This design was run with modified .lib files in place of the original ASAP7 PDK's. Gate delays, capacitances and power were changed (see the excerpt below), so these are not the results of the original ASAP7. The PDK's .lef, .gds and wire RC files are unchanged.

File: config.mk
export PLATFORM = asap7
export DESIGN_NAME = spi_reg_responder
export DESIGN_NICKNAME = d
export VERILOG_FILES = /design/src/rtl/spi_pkg.sv /design/src/rtl/spi_sync_edge.sv /design/src/rtl/spi_reg_responder.sv
export SDC_FILE = /design/constraint.sdc
export NUM_CORES = 2
export LEC_CHECK = 0
export BC_NLDM_LIB_FILES = /design/modified/asap7sc7p5t_AO_RVT_FF_nldm_211120.lib /design/modified/asap7sc7p5t_INVBUF_RVT_FF_nldm_220122.lib /design/modified/asap7sc7p5t_OA_RVT_FF_nldm_211120.lib /design/modified/asap7sc7p5t_SIMPLE_RVT_FF_nldm_211120.lib /design/modified/asap7sc7p5t_SEQ_RVT_FF_nldm_220123.lib
export BUFFER_PORTS_ARGS = -buffer_cell BUFx2_ASAP7_75t_R
export CAP_MARGIN = 20
export CORE_AREA = 0.5 0.5 64.9 65.1
export CORNER = BC
export DETAILED_ROUTE_END_ITERATION = 8
export DIE_AREA = 0 0 65.4 65.6
export MAX_ROUTING_LAYER = M5
export SYNTH_ARGS = -nofsm -noshare
export SYNTH_HDL_FRONTEND = slang
export SYNTH_SLANG_ARGS = --single-unit
File: constraint.sdc
# times in ps, capacitances in fF
create_clock -name CLOCK -period 350 [get_ports CLOCK]
set_input_delay 70 -clock CLOCK [delete_from_list [all_inputs] [get_ports CLOCK]]
set_output_delay 70 -clock CLOCK [all_outputs]
set_load 3 [all_outputs]
File: src/rtl/spi_pkg.sv
`default_nettype none
// ============================================================================
// Module      : spi_pkg
// Description : Shared SPI definitions: R/W encodings, frame length helper
//               and the frame state enumeration.
// Revision    : 1.0 - initial release
// ============================================================================
package spi_pkg;

    localparam logic SPI_RW_WRITE = 1'b1;
    localparam logic SPI_RW_READ  = 1'b0;

    typedef enum logic [2:0] {
        IDLE = 3'd0,
        CMD  = 3'd1,
        ADDR = 3'd2,
        DATA = 3'd3,
        DONE = 3'd4
    } spi_state_t;

    // Frame length in bits: one R/W bit, then address, then data
    function automatic int spi_frame_len(input int a, input int d);
        return 1 + a + d;
    endfunction

endpackage
`default_nettype wire

File: src/rtl/spi_sync_edge.sv
`default_nettype none
// ============================================================================
// Module      : spi_sync_edge
// Description : 2-FF synchronizer followed by an edge-detect stage. The
//               level output is delayed so it lines up with rise/fall.
// Revision    : 1.0 - initial release
// ============================================================================
module spi_sync_edge #(
    parameter logic RESET_VAL = 1'b0
) (
    input  logic CLOCK,
    input  logic RESET,
    input  logic din,
    output logic level,
    output logic rise,
    output logic fall
);

    logic r_meta;
    logic r_sync;
    logic r_dly;
    logic r_rise;
    logic r_fall;

    // Synchronize the pin and register one-cycle edge events
    always_ff @(posedge CLOCK) begin
        if (RESET) begin
            r_meta <= RESET_VAL;
            r_sync <= RESET_VAL;
            r_dly  <= RESET_VAL;
            r_rise <= 1'b0;
            r_fall <= 1'b0;
        end else begin
            r_meta <= din;
            r_sync <= r_meta;
            r_dly  <= r_sync;
            r_rise <= r_sync & ~r_dly;
            r_fall <= ~r_sync & r_dly;
        end
    end

    assign level = r_dly;
    assign rise  = r_rise;
    assign fall  = r_fall;

endmodule
`default_nettype wire

File: src/rtl/spi_reg_responder.sv
`default_nettype none
// ============================================================================
// Module      : spi_reg_responder
// Description : Oversampled SPI mode-0 slave owning a 2**A x D register
//               file, with a local read port and a write notification.
// Revision    : 1.0 - initial release
// ============================================================================
module spi_reg_responder
    import spi_pkg::*;
#(
    parameter int A = 8,
    parameter int D = 8
) (
    input  logic         CLOCK,
    input  logic         RESET,
    input  logic         SS,
    input  logic         SCLK,
    input  logic         MOSI,
    output logic         MISO,
    input  logic [A-1:0] RADDR,
    output logic [D-1:0] RDATA,
    output logic         WR_STB,
    output logic [A-1:0] WR_ADDR,
    output logic [D-1:0] WR_DATA,
    output logic         FRAME_ERR
);

    localparam int c_N     = spi_frame_len(A, D);
    localparam int c_CW    = $clog2(c_N + 1);
    localparam int c_DEPTH = 2 ** A;

    logic w_ss_lvl, w_ss_rise, w_ss_fall;
    logic w_sclk_lvl, w_sclk_rise, w_sclk_fall;
    logic w_unused_sclk_lvl;
    logic [2:0] r_mosi_pipe;
    logic w_mosi;

    spi_state_t r_state, w_next;
    logic [c_CW-1:0] r_bitcnt;
    logic            r_rw;
    logic [A-1:0]    r_addr;
    logic [D-1:0]    r_rx;
    logic [D-1:0]    r_tx;
    logic            r_miso;
    logic [D-1:0]    r_regs [c_DEPTH];
    logic [D-1:0]    r_rdata;
    logic            r_wr_stb;
    logic [A-1:0]    r_wr_addr;
    logic [D-1:0]    r_wr_data;
    logic            r_frame_err;
    logic [1:0]      r_flush;
    logic            r_armed;

    logic w_rise, w_fall, w_active;
    logic w_last_addr, w_last_data;
    logic w_start, w_abort, w_commit, w_load_tx, w_tx_shift, w_miso_next;
    logic [A-1:0] w_addr_shift;
    logic [D-1:0] w_rx_shift;

    spi_sync_edge #(.RESET_VAL(1'b1)) u_ss_sync (
        .CLOCK (CLOCK),
        .RESET (RESET),
        .din   (SS),
        .level (w_ss_lvl),
        .rise  (w_ss_rise),
        .fall  (w_ss_fall)
    );

    spi_sync_edge #(.RESET_VAL(1'b0)) u_sclk_sync (
        .CLOCK (CLOCK),
        .RESET (RESET),
        .din   (SCLK),
        .level (w_sclk_lvl),
        .rise  (w_sclk_rise),
        .fall  (w_sclk_fall)
    );

    assign w_unused_sclk_lvl = w_sclk_lvl;

    // MOSI needs only its level, delayed to line up with the SCLK events
    always_ff @(posedge CLOCK) begin
        if (RESET) begin
            r_mosi_pipe <= 3'b000;
        end else begin
            r_mosi_pipe <= {r_mosi_pipe[1:0], MOSI};
        end
    end
    assign w_mosi = r_mosi_pipe[2];

    // An SS rise in the same cycle discards any SCLK event
    assign w_rise       = w_sclk_rise & ~w_ss_rise;
    assign w_fall       = w_sclk_fall & ~w_ss_rise;
    assign w_active     = (r_state == CMD) || (r_state == ADDR) || (r_state == DATA);
    assign w_last_addr  = (r_bitcnt == c_CW'(A));
    assign w_last_data  = (r_bitcnt == c_CW'(c_N - 1));
    assign w_addr_shift = {w_mosi, r_addr[A-1:1]};
    assign w_rx_shift   = {w_mosi, r_rx[D-1:1]};

    // Arm only after the synchronizer has flushed and SS is seen high, so a
    // frame already in progress at reset release is never joined
    always_ff @(posedge CLOCK) begin
        if (RESET) begin
            r_flush <= 2'd0;
            r_armed <= 1'b0;
        end else if (r_flush != 2'd3) begin
            r_flush <= r_flush + 2'd1;
        end else if (w_ss_lvl) begin
            r_armed <= 1'b1;
        end
    end

    // Frame state register
    always_ff @(posedge CLOCK) begin
        if (RESET) begin
            r_state <= IDLE;
        end else begin
            r_state <= w_next;
        end
    end

    // Next-state logic; SS rise takes priority over any SCLK event
    always_comb begin
        w_next = r_state;
        case (r_state)
            IDLE: if (w_ss_fall && r_armed) w_next = CMD;
            CMD: begin
                if (w_ss_rise)   w_next = IDLE;
                else if (w_rise) w_next = ADDR;
            end
            ADDR: begin
                if (w_ss_rise)                  w_next = IDLE;
                else if (w_rise && w_last_addr) w_next = DATA;
            end
            DATA: begin
                if (w_ss_rise)                  w_next = IDLE;
                else if (w_rise && w_last_data) w_next = DONE;
            end
            DONE: if (w_ss_rise) w_next = IDLE;
            default: w_next = IDLE;
        endcase
    end

    // Per-state control strobes and the next MISO value
    always_comb begin
        w_start     = 1'b0;
        w_abort     = 1'b0;
        w_commit    = 1'b0;
        w_load_tx   = 1'b0;
        w_tx_shift  = 1'b0;
        w_miso_next = 1'b0;
        case (r_state)
            IDLE: w_start = w_ss_fall & r_armed;
            CMD:  w_abort = w_ss_rise;
            ADDR: begin
                w_abort   = w_ss_rise;
                w_load_tx = w_rise & w_last_addr & (r_rw == SPI_RW_READ);
            end
            DATA: begin
                w_abort  = w_ss_rise;
                w_commit = w_rise & w_last_data & (r_rw == SPI_RW_WRITE);
                if (r_rw == SPI_RW_READ && !w_ss_rise) begin
                    if (w_fall) begin
                        w_miso_next = r_tx[0];
                        w_tx_shift  = 1'b1;
                    end else begin
                        w_miso_next = r_miso;
                    end
                end
            end
            default: ;
        endcase
    end

    // Bit counter and frame shift registers
    always_ff @(posedge CLOCK) begin
        if (RESET || w_start) begin
            r_bitcnt <= '0;
            r_rw     <= 1'b0;
            r_addr   <= '0;
            r_rx     <= '0;
            r_tx     <= '0;
        end else begin
            if (w_active && w_rise && r_bitcnt != c_CW'(c_N)) r_bitcnt <= r_bitcnt + 1'b1;
            if (r_state == CMD && w_rise)  r_rw   <= w_mosi;
            if (r_state == ADDR && w_rise) r_addr <= w_addr_shift;
            if (r_state == DATA && w_rise && r_rw == SPI_RW_WRITE) r_rx <= w_rx_shift;
            if (w_load_tx)       r_tx <= r_regs[w_addr_shift];
            else if (w_tx_shift) r_tx <= r_tx >> 1;
        end
    end

    // Register file: cleared on reset, written when a write frame completes
    always_ff @(posedge CLOCK) begin
        if (RESET) begin
            for (int i = 0; i < c_DEPTH; i++) r_regs[i] <= '0;
        end else if (w_commit) begin
            r_regs[r_addr] <= w_rx_shift;
        end
    end

    // Registered outputs: local read, write notification, abort flag, MISO
    always_ff @(posedge CLOCK) begin
        if (RESET) begin
            r_rdata     <= '0;
            r_wr_stb    <= 1'b0;
            r_wr_addr   <= '0;
            r_wr_data   <= '0;
            r_frame_err <= 1'b0;
            r_miso      <= 1'b0;
        end else begin
            r_rdata     <= r_regs[RADDR];
            r_wr_stb    <= w_commit;
            r_frame_err <= w_abort;
            r_miso      <= w_miso_next;
            if (w_commit) begin
                r_wr_addr <= r_addr;
                r_wr_data <= w_rx_shift;
            end
        end
    end

    assign MISO      = r_miso;
    assign RDATA     = r_rdata;
    assign WR_STB    = r_wr_stb;
    assign WR_ADDR   = r_wr_addr;
    assign WR_DATA   = r_wr_data;
    assign FRAME_ERR = r_frame_err;

endmodule
`default_nettype wire

File: asap7_excerpts/config.mk
# Excerpt of asap7/config.mk
# A value set with ?= is a default, which the design's own settings replace.
export DONT_USE_CELLS          = *x1p*_ASAP7* *xp*_ASAP7*
export DONT_USE_CELLS          += SDF* ICG*
export IO_PLACER_H             ?= M4
export IO_PLACER_V             ?= M5
export MIN_ROUTING_LAYER       ?= M2
export MIN_CLK_ROUTING_LAYER   ?= M4
export MAX_ROUTING_LAYER       ?= M7
File: asap7_excerpts/tech.lef
# Excerpt of asap7/lef/asap7_tech_1x_201209.lef
LAYER M1
  TYPE ROUTING ;
  DIRECTION VERTICAL ;
  PITCH 0.036 ;
  WIDTH 0.018 ;
END M1
LAYER M2
  TYPE ROUTING ;
  DIRECTION HORIZONTAL ;
  WIDTH 0.018 ;
  PITCH 0.045 0.036 ;
END M2
LAYER M3
  TYPE ROUTING ;
  DIRECTION VERTICAL ;
  PITCH 0.036 ;
  WIDTH 0.018 ;
END M3
LAYER M4
  TYPE ROUTING ;
  DIRECTION HORIZONTAL ;
  PITCH 0.048 ;
  WIDTH 0.024 ;
END M4
LAYER M5
  TYPE ROUTING ;
  DIRECTION VERTICAL ;
  PITCH 0.048 ;
  WIDTH 0.024 ;
END M5
LAYER M6
  TYPE ROUTING ;
  DIRECTION HORIZONTAL ;
  PITCH 0.064 ;
  WIDTH 0.032 ;
END M6
LAYER M7
  TYPE ROUTING ;
  DIRECTION VERTICAL ;
  PITCH 0.064 ;
  WIDTH 0.032 ;
  TYPE ROUTING ;
  DIRECTION VERTICAL ;
END M7
# Excerpt of asap7/lef/asap7sc7p5t_28_R_1x_220121a.lef
SITE asap7sc7p5t
  CLASS CORE ;
  SIZE 0.054 BY 0.270 ;
END asap7sc7p5t
File: asap7_excerpts/setRC.tcl
# Excerpt of asap7/setRC.tcl
# kohm/um and fF/um, for estimates until the routed wires are extracted.
set_layer_rc -layer M2 -resistance 4.62311E-02 -capacitance 1.84542E-01
set_layer_rc -layer M3 -resistance 3.63251E-02 -capacitance 1.53955E-01
set_layer_rc -layer M4 -resistance 2.03083E-02 -capacitance 1.89434E-01
set_layer_rc -layer M5 -resistance 1.93005E-02 -capacitance 1.71593E-01
set_layer_rc -layer M6 -resistance 1.18619E-02 -capacitance 1.76146E-01
set_layer_rc -layer M7 -resistance 1.25311E-02 -capacitance 1.47030E-01
set_wire_rc -signal -resistance 3.23151E-02 -capacitance 1.73323E-01
set_wire_rc -clock -resistance 5.13971E-02 -capacitance 1.44549E-01
File: asap7_excerpts/modified/cells.lib
/* modified .lib: these are not the original PDK's values */
/* An excerpt, not the whole library; the values are the modified ones that the flow read. Cells:
   for some kinds of gate, the type with the most total area after synthesis. Some cells of the
   worst setup path after synthesis are included. Delay tables are given for some arcs of that path,
   cut to the rows and columns near its slews and loads. Where several tables fit an arc's edges,
   the slowest sets its delay; tables that set no delay on this path are left out. The other tables
   are samples, cut to their first index points. Units and nominal conditions, the same in each
   file, are given once. Other cells, attributes and tables are omitted. */
/* /design/modified/asap7sc7p5t_AO_RVT_FF_nldm_211120.lib (modified) */
library (asap7sc7p5t_AO_RVT_FF_nldm_211120) {
  delay_model : table_lookup;
  capacitive_load_unit (1,ff);
  leakage_power_unit : "1pW";
  time_unit : "1ps";
  voltage_unit : "1V";
  input_threshold_pct_fall : 50;
  input_threshold_pct_rise : 50;
  nom_voltage : 0.77;
  output_threshold_pct_fall : 50;
  output_threshold_pct_rise : 50;
  slew_lower_threshold_pct_fall : 10;
  slew_lower_threshold_pct_rise : 10;
  slew_upper_threshold_pct_fall : 90;
  slew_upper_threshold_pct_rise : 90;
  lu_table_template (delay_template_7x7_x1) {
    variable_1 : input_net_transition;
    variable_2 : total_output_net_capacitance;
  }
  cell (AO21x1_ASAP7_75t_R) {
    area : 0.08748;
    leakage_power () {
      value : 46.7486;
    }
    pin (Y) {
      direction : output;
      function : "(A1 * A2) + (B)";
      max_capacitance : 46.08;
      timing () {
        related_pin : "A1";
        timing_sense : positive_unate;
        timing_type : combinational;
        cell_rise (delay_template_7x7_x1) {
          index_1 ("5, 10");
          index_2 ("0.72, 1.44, 2.88");
          values ( \
            "14.1513, 16.7619, 21.438", \
            "15.159, 17.7738, 22.4436" \
          );
        }
      }
    }
    pin (A1) {
      direction : input;
      capacitance : 0.675809;
    }
    pin (A2) {
      direction : input;
      capacitance : 0.691249;
    }
    pin (B) {
      direction : input;
      capacitance : 0.691565;
    }
  }
}
/* /design/modified/asap7sc7p5t_INVBUF_RVT_FF_nldm_220122.lib (modified) */
library (asap7sc7p5t_INVBUF_RVT_FF_nldm_211120) {
  lu_table_template (delay_template_7x7_x1) {
    variable_1 : input_net_transition;
    variable_2 : total_output_net_capacitance;
  }
  cell (BUFx2_ASAP7_75t_R) {
    area : 0.0729;
    leakage_power () {
      value : 45.2289;
    }
    pin (Y) {
      direction : output;
      function : "A";
      max_capacitance : 92.16;
    }
    pin (A) {
      direction : input;
      capacitance : 0.744384;
    }
  }
  cell (BUFx3_ASAP7_75t_R) {
    area : 0.08748;
    pin (Y) {
      direction : output;
      function : "A";
      max_capacitance : 92.16;
      timing () {
        related_pin : "A";
        timing_sense : positive_unate;
        timing_type : combinational;
        cell_rise (delay_template_7x7_x1) {
          index_1 ("10, 20, 40");
          index_2 ("2.88, 5.76, 11.52");
          values ( \
            "12.1176, 14.4848, 18.8366", \
            "14.3459, 16.7234, 21.04", \
            "17.3254, 19.7296, 24.1219" \
          );
        }
      }
    }
    pin (A) {
      direction : input;
      capacitance : 0.894632;
    }
  }
  cell (INVx1_ASAP7_75t_R) {
    area : 0.04374;
    leakage_power () {
      value : 14.3511;
    }
    pin (Y) {
      direction : output;
      function : "!A";
      max_capacitance : 46.08;
    }
    pin (A) {
      direction : input;
      capacitance : 0.881994;
    }
  }
  cell (INVx3_ASAP7_75t_R) {
    area : 0.0729;
    pin (Y) {
      direction : output;
      function : "!A";
      max_capacitance : 92.16;
      timing () {
        related_pin : "A";
        timing_sense : negative_unate;
        timing_type : combinational;
        cell_rise (delay_template_7x7_x1) {
          index_1 ("20, 40");
          index_2 ("2.88, 5.76, 11.52");
          values ( \
            "7.8607, 10.8107, 15.3865", \
            "10.5086, 14.4783, 20.488" \
          );
        }
      }
    }
    pin (A) {
      direction : input;
      capacitance : 2.52769;
    }
  }
}
/* /design/modified/asap7sc7p5t_OA_RVT_FF_nldm_211120.lib (modified) */
library (asap7sc7p5t_OA_RVT_FF_nldm_211120) {
  lu_table_template (delay_template_7x7_x1) {
    variable_1 : input_net_transition;
    variable_2 : total_output_net_capacitance;
  }
  power_lut_template (power_template_7x7_x1) {
    variable_1 : input_transition_time;
    variable_2 : total_output_net_capacitance;
  }
  cell (OAI21x1_ASAP7_75t_R) {
    area : 0.11664;
    leakage_power () {
      value : 71.4282;
    }
    pin (Y) {
      direction : output;
      function : "(!A1 * !A2) + (!B)";
      max_capacitance : 46.08;
      timing () {
        related_pin : "B";
        timing_sense : negative_unate;
        timing_type : combinational;
        when : "(!A1 * A2)";
        cell_fall (delay_template_7x7_x1) {
          index_1 ("5, 10");
          index_2 ("0.72, 1.44");
          values ( \
            "5.96598, 7.39157", \
            "7.23922, 8.71154" \
          );
        }
      }
      internal_power () {
        related_pin : "B";
        when : "(!A1 * A2)";
        rise_power (power_template_7x7_x1) {
          index_1 ("5, 10, 20");
          index_2 ("0.72, 1.44");
          values ( \
            "0.260032, 0.26506", \
            "0.254008, 0.257042", \
            "0.25408, 0.256383" \
          );
        }
      }
    }
    pin (A1) {
      direction : input;
      capacitance : 1.30117;
    }
    pin (A2) {
      direction : input;
      capacitance : 1.13287;
    }
    pin (B) {
      direction : input;
      capacitance : 1.44783;
    }
  }
}
/* /design/modified/asap7sc7p5t_SIMPLE_RVT_FF_nldm_211120.lib (modified) */
library (asap7sc7p5t_SIMPLE_RVT_FF_nldm_250407) {
  lu_table_template (delay_template_7x7) {
    variable_1 : input_net_transition;
    variable_2 : total_output_net_capacitance;
  }
  power_lut_template (power_template_7x7) {
    variable_1 : input_transition_time;
    variable_2 : total_output_net_capacitance;
  }
  cell (AND2x4_ASAP7_75t_R) {
    area : 0.1458;
    pin (Y) {
      direction : output;
      function : "(A * B)";
      max_capacitance : 184.32;
      timing () {
        related_pin : "A";
        timing_sense : positive_unate;
        timing_type : combinational;
        cell_rise (delay_template_7x7) {
          index_1 ("20, 40");
          index_2 ("2.88, 5.76, 11.52");
          values ( \
            "23.9063, 27.4757, 33.6466", \
            "27.3536, 30.9925, 37.2578" \
          );
        }
      }
    }
    pin (A) {
      direction : input;
      capacitance : 1.30882;
    }
    pin (B) {
      direction : input;
      capacitance : 1.26127;
    }
  }
  cell (AND3x4_ASAP7_75t_R) {
    area : 0.20412;
    cell_leakage_power : 82.543;
    leakage_power () {
      value : 82.543;
    }
    pin (Y) {
      direction : output;
      function : "(A * B * C)";
      max_capacitance : 184.32;
    }
    pin (A) {
      direction : input;
      capacitance : 1.2589;
    }
    pin (B) {
      direction : input;
      capacitance : 1.20722;
    }
    pin (C) {
      direction : input;
      capacitance : 1.24838;
    }
  }
  cell (NAND2x1_ASAP7_75t_R) {
    area : 0.08748;
    cell_leakage_power : 30.6696;
    leakage_power () {
      value : 30.6696;
    }
    pin (Y) {
      direction : output;
      function : "(!A) + (!B)";
      max_capacitance : 46.08;
    }
    pin (A) {
      direction : input;
      capacitance : 1.29478;
    }
    pin (B) {
      direction : input;
      capacitance : 1.29666;
    }
  }
  cell (NAND2x2_ASAP7_75t_R) {
    area : 0.1458;
    pin (Y) {
      direction : output;
      function : "(!A) + (!B)";
      max_capacitance : 92.16;
      timing () {
        related_pin : "B";
        timing_sense : negative_unate;
        timing_type : combinational;
        cell_fall (delay_template_7x7) {
          index_1 ("10, 20");
          index_2 ("5.76, 11.52");
          values ( \
            "16.8355, 25.6678", \
            "20.9762, 30.2675" \
          );
        }
      }
    }
    pin (A) {
      direction : input;
      capacitance : 2.51891;
    }
    pin (B) {
      direction : input;
      capacitance : 2.66611;
    }
  }
  cell (NOR2x1_ASAP7_75t_R) {
    area : 0.08748;
    cell_leakage_power : 24.3126;
    leakage_power () {
      value : 24.3126;
    }
    pin (Y) {
      direction : output;
      function : "(!A * !B)";
      max_capacitance : 46.08;
    }
    pin (A) {
      direction : input;
      capacitance : 1.10033;
    }
    pin (B) {
      direction : input;
      capacitance : 1.11523;
    }
  }
  cell (NOR2x2_ASAP7_75t_R) {
    area : 0.1458;
    pin (Y) {
      direction : output;
      function : "(!A * !B)";
      max_capacitance : 92.16;
      timing () {
        related_pin : "B";
        timing_sense : negative_unate;
        timing_type : combinational;
        cell_rise (delay_template_7x7) {
          index_1 ("10, 20");
          index_2 ("1.44, 2.88");
          values ( \
            "9.20083, 11.7828", \
            "11.3867, 14.8069" \
          );
        }
      }
    }
    pin (A) {
      direction : input;
      capacitance : 2.12939;
    }
    pin (B) {
      direction : input;
      capacitance : 2.24885;
    }
  }
  cell (OR3x1_ASAP7_75t_R) {
    area : 0.08748;
    cell_leakage_power : 33.4911;
    leakage_power () {
      value : 33.4911;
    }
    pin (Y) {
      direction : output;
      function : "(A) + (B) + (C)";
      max_capacitance : 46.08;
      timing () {
        related_pin : "C";
        timing_sense : positive_unate;
        timing_type : combinational;
        cell_rise (delay_template_7x7) {
          index_1 ("10, 20");
          index_2 ("1.44, 2.88");
          values ( \
            "11.7601, 14.9516", \
            "13.6698, 16.8789" \
          );
        }
      }
      internal_power () {
        related_pin : "C";
        rise_power (power_template_7x7) {
          index_1 ("5, 10");
          index_2 ("0.72, 1.44");
          values ( \
            "0.235683, 0.243395", \
            "0.229815, 0.235948" \
          );
        }
      }
    }
    pin (A) {
      direction : input;
      capacitance : 0.68638;
    }
    pin (B) {
      direction : input;
      capacitance : 0.643846;
    }
    pin (C) {
      direction : input;
      capacitance : 0.678581;
    }
  }
  cell (XNOR2x2_ASAP7_75t_R) {
    area : 0.16038;
    cell_leakage_power : 67.9206;
    leakage_power () {
      value : 67.9206;
    }
    pin (Y) {
      direction : output;
      function : "(A * B) + (!A * !B)";
      max_capacitance : 92.16;
      timing () {
        related_pin : "A";
        timing_sense : non_unate;
        timing_type : combinational;
        cell_rise (delay_template_7x7) {
          index_1 ("5, 10");
          index_2 ("1.44, 2.88");
          values ( \
            "25.2971, 28.0633", \
            "26.7067, 29.4795" \
          );
        }
      }
    }
    pin (A) {
      direction : input;
      capacitance : 1.49349;
    }
    pin (B) {
      direction : input;
      capacitance : 1.39979;
    }
  }
}
/* /design/modified/asap7sc7p5t_SEQ_RVT_FF_nldm_220123.lib (modified) */
library (asap7sc7p5t_SEQ_RVT_FF_nldm_220123) {
  lu_table_template (delay_template_7x7) {
    variable_1 : input_net_transition;
    variable_2 : total_output_net_capacitance;
  }
  power_lut_template (passive_power_template_7x1) {
    variable_1 : input_transition_time;
  }
  cell (DFFHQNx1_ASAP7_75t_R) {
    area : 0.2916;
    leakage_power () {
      value : 119.051;
    }
    pin (QN) {
      direction : output;
      function : "IQN";
      max_capacitance : 46.08;
      timing () {
        related_pin : "CLK";
        timing_sense : non_unate;
        timing_type : rising_edge;
        cell_fall (delay_template_7x7) {
          index_1 ("5, 10, 20");
          index_2 ("0.72, 1.44");
          values ( \
            "47.0427, 52.2519", \
            "49.2692, 54.483", \
            "53.2331, 58.4483" \
          );
        }
      }
    }
    pin (CLK) {
      direction : input;
      capacitance : 0.53245;
      internal_power () {
        when : "(!D * !QN)";
        fall_power (passive_power_template_7x1) {
          index_1 ("5, 10, 20");
          values ( \
            "0.773734, 0.767489, 0.76193" \
          );
        }
      }
    }
    pin (D) {
      direction : input;
      capacitance : 0.633777;
    }
    ff (IQN,IQNN) {
      clocked_on : "CLK";
      next_state : "!D";
    }
  }
}
(results with the modified .lib)
-- The excerpt's cells in the synthesized netlist
- cells by type (library cell ; number ; area of all instances (um2)):
    DFFHQNx1 ; 2123 ; 619.067
    OAI21x1 ; 2038 ; 237.712
    OR3x1 ; 2390 ; 209.077
    NAND2x1 ; 1669 ; 146.004
    BUFx2 ; 1578 ; 115.036
    AO21x1 ; 784 ; 68.584
    INVx1 ; 1163 ; 50.870
    NOR2x1 ; 384 ; 33.592
    AND3x4 ; 134 ; 27.352
    NAND2x2 ; 31 ; 4.520
    AND2x4 ; 28 ; 4.082
    BUFx3 ; 17 ; 1.487
    XNOR2x2 ; 1 ; 0.160
    NOR2x2 ; 1 ; 0.146
    INVx3 ; 1 ; 0.073
    types not in the excerpt (28) ; 2968 ; 340.618
    all cells ; 15310 ; 1858.381

-- Cell delays on the worst setup path before layout
Ideal clock, no wire load.
- kind: register -> register
- clock arrival at the launching flip-flop: 0.0 ps
- arcs (library cell ; arc ; edges ; input transition (ps) ; output load (fF) ; cell delay (ps)):
    DFFHQNx1 ; CLK to QN ; rise to fall ; 0.0 ; 1.41 ; 49.8
    BUFx4f ; A to Y ; fall to fall ; 25.0 ; 8.36 ; 18.5
    NOR2x2 ; B to Y ; fall to rise ; 11.6 ; 1.50 ; 9.7
    AND3x1 ; C to Y ; rise to rise ; 15.2 ; 0.89 ; 27.1
    BUFx3 ; A to Y ; rise to rise ; 15.1 ; 6.74 ; 16.4
    AND4x1 ; B to Y ; rise to rise ; 13.7 ; 0.89 ; 32.2
    BUFx3 ; A to Y ; rise to rise ; 17.5 ; 8.91 ; 18.5
    NAND2x2 ; B to Y ; rise to fall ; 17.2 ; 8.39 ; 24.0
    INVx3 ; A to Y ; fall to rise ; 35.3 ; 7.13 ; 15.0
    AND3x4 ; A to Y ; rise to rise ; 18.7 ; 6.77 ; 37.6
    BUFx6f ; A to Y ; rise to rise ; 23.9 ; 21.29 ; 20.7
    AND2x4 ; A to Y ; rise to rise ; 20.6 ; 5.32 ; 27.0
    OR3x1 ; C to Y ; rise to rise ; 18.4 ; 1.45 ; 13.4
    OAI21x1 ; B to Y ; rise to fall ; 9.3 ; 0.63 ; 6.9
- arrival: 316.6 ps
- required time: 333.1 ps
- path slack: 16.5 ps

(results with the modified .lib)
==> results.toml <==
[detailed_routing]
routedWlPerCell_microns = 4.49
viasPerCell = 9.95
ant_nets = 0
wl_m2_microns = 23900
drt_first_pass_iters = 8
wl_m4_microns = 11800
dr_wl_m3_microns = 33500
totalWireLength_microns = 72400
drt_first_iter_violations = 4898
drc = 0
via_count = 160000

[synth]
netlist-cell-type-count = 43
syn_nets = 15300
yosys.area_share.adder_pct = 0
synth_compound_area_share_pct = 31.3
syn_inst = 15300
synth_top_area_share_pct = 33.3
netlist_area_sq_mm = 0.00186
synth-xor-area-share_pct = 0.00863
ys_ff_latch = 2123
syn_avg_cell_area_sq_um = 0.121
synth_warnings = 1
yosys.area.top_type = "DFFHQNx1"
synthFlopType = "DFFHQNx1"
synth_comb_area_leader = "compound AO/OA/AOI/OAI gates"
ys_async_sr_fraction_pct = 0
synth_area_leaders = "DFFHQNx1 (33%), OAI21x1 (13%), OR3x1 (11%)"
synth-simple-area-share_pct = 26.3
ys_seq_area_share_pct = 33.3

[final_layout]
final_cell_mix = "OR3x1 (2,370), DFFHQNx1 (2,111), OAI21x1 (2,038)"
post-route-util_pct = 47.9
layout-drive-gt1-share_pct = 27.6
final_common_cell = "OR3x1"
final_cell_area_sq_mm = 0.00199
area_growth_pct = 7.05
insertedDiodeCount = 0
fin_nets = 15300

[power]
p_int_w = 0.0138
p_per_area_mw_per_mm2 = 9350
clkPwrFrac_pct = 39.9
combPwrFrac_pct = 7.9
p_leak_nw = 906
power_frac_seq_pct = 52.2
swShare_pct = 25.9
ir_drop_mv = 9.41
switchingPower_w = 0.00482

[placed_design]
io_buffers = 39
globalplace.congestion = 0.753
placed_cell_area_sq_mm = 0.00192
dp_hpwl_microns = 52000

[floorplanning]
coreArea_sq_mm = 0.00415
fp.dieW_microns = 65.4
design.die.area_sq_mm = 0.00429
pin_count = 40
die_y_microns = 65.6
std_cell_rows = 239
start_util_pct = 44.8

[critical_path]
path_cells = "BUFx6f -> BUFx12f -> BUFx6f -> OA211x2 -> OR3x1 -> OA211x2 -> OR4x1 -> OR5x1 -> AND5x1"
critical_path_required_ps = 439
crit_path_top_delay_cell = "DFFHQNx3"
cp.arrival_ps = 470
startpoint_type = "flip-flop"
path_delay_family = "simple AND/OR/NAND/NOR gates"
endpoint_kind = "flip-flop"
max_stage_delay_ps = 77
worstSetupPathType = "flip-flop to flip-flop"
cp_max_fo = 52
critPathBufInv = 3

[sta]
drv_slew = 92
fin_crit_ps = 381
fmax_mhz = 2630
setup_violations = 647
worst_pin_slew_ps = 358
relSlewSlack_pct = -11.8
post-route-period-util_pct = 109
setup_ws_ps = -30.6
skew_ps = 20.1
hold_slack_ps = 25.9
rsz0062_at_grt = "true"
timing.setup.tns_ps = -3547
hold_viol_final = 0

[clock_network]
insertion_delay_ps = 102
cts.sinks = 2123
cts.path.max_buffers = 4
clockRootBuffer = "BUFx16f"
cts_tree = "built"
htree_levels = 3
cts_buffers = 101
clk_pin_slew_ps = 23

[global_route]
grt.total_usage_pct = 24.9
grt-ovfl-total = 0
grt_pass1_wl_microns = 96000
grt_pass1_vias = 127000
grt_max_degree = 135

[run_status]
violations = "slew limit, setup timing"
status = "finished, violations left"

[worst_hold_path]
hold_path_class = "primary input to flip-flop"

[job]
cap_violations = 0
-- sequential cells by signal, indices dropped and copies added, names as in the netlist, 2 cells and up --
signal and flops:
r_addr 8, RDATA 8, r_regs 2048, r_flush 2, r_tx 8, r_rx 7
WR_ADDR 8, r_mosi_pipe 3, WR_DATA 8, r_state 3, r_bitcnt 5
-- timing repair --
item,in CTS,in global routing
gates cloned,2,7
endpoints found under the hold margin,41,0
gates resized for setup,101,67
hold buffers,21,0
endpoints found under the setup margin,890,1112
pin swaps,75,84
setup buffers,48,42
-- per-stage QoR --
step           power, W  instances  setup WS (ps)
2_1_floorplan    0.0111      15300           16.5
3_3_place_gp     0.0114      15800          -36.6
3_5_place_dp     0.0115      15800          -35.3
4_1_cts          0.0185      16100          -6.77
5_1_grt          0.0188      16100          -16.3
6_report         0.0186      16100          -30.6
-- routing by layer --
| layer | vias to the layer above | track usage, % | share of wire, % |
|---|---|---|---|
| M7 | - | - | 0 |
| M3 | 14200 | 37.5 | 46 |
| M6 | 0 | - | 0 |
| M1 | 54000 | - | - |
| M5 | 0 | 4.99 | 4.3 |
| M2 | 91000 | 42.4 | 33 |
| M4 | 1311 | 9.05 | 16 |
-- power groups by stage --
| stage | Combinational (W) | Clock (W) | Sequential, W |
|---|---|---|---|
| floorplan | 0.00103 | 0 | 0.0100 |
| global placement | 0.00140 | 0 | 0.0100 |
| detailed placement | 0.00140 | 0 | 0.0100 |
| CTS | 0.00141 | 0.00738 | 0.00973 |
| global route | 0.00148 | 0.00762 | 0.00969 |
| finish | 0.00146 | 0.00743 | 0.00971 |
-- kinds of logic after synthesis --
| logic type | after synthesis |
|---|---|
| simple gates | 5325 |
| compound gates | 5095 |
| buf+inv | 2766 |
| flops | 2123 |
| xor+xnor | 1 |
-- worst min-delay path: cells and delay by family --
family	cells	cell delay, ps
buffers and inverters	4	53
and+or+nand+nor	1	12
AOI/OAI and AO/OA	1	5
-- cell usage after synthesis (all sizes together) (71+ instances only) --
cell type and count:
NOR2 385, BUF 1602, AOI211 71, OR4 189
DFFHQN 2123, AND2 210, NAND2 1700, AND3 284
AO32 81, OR2 106, AO21 784, OAI21 2038
OA211 1650, OR3 2390, AO221 76, INV 1164
OA21 203
-- area by class of cell --
class                   count  area (sq um)
clock inverters            61          6.46
flip-flops and latches   2123           619
inverters                1164          51.3
clock buffers             122          47.7
multi-input cells       10400          1080
repair buffers           1508           168
well taps                 719          21.0
fillers                 21300          2160
-- final timing paths --
check,startpoint,end,slack (ps),cells past startpoint
setup / recovery,r_addr[3],r_tx[3],-31,9
hold / removal,RESET,r_regs[68][7],26,6
setup reg to reg,r_addr[3],r_tx[3],-31,9
hold reg to reg,r_mosi_pipe[1],r_mosi_pipe[2],48,1
No activity file was read; power rests on OpenSTA's default activity.
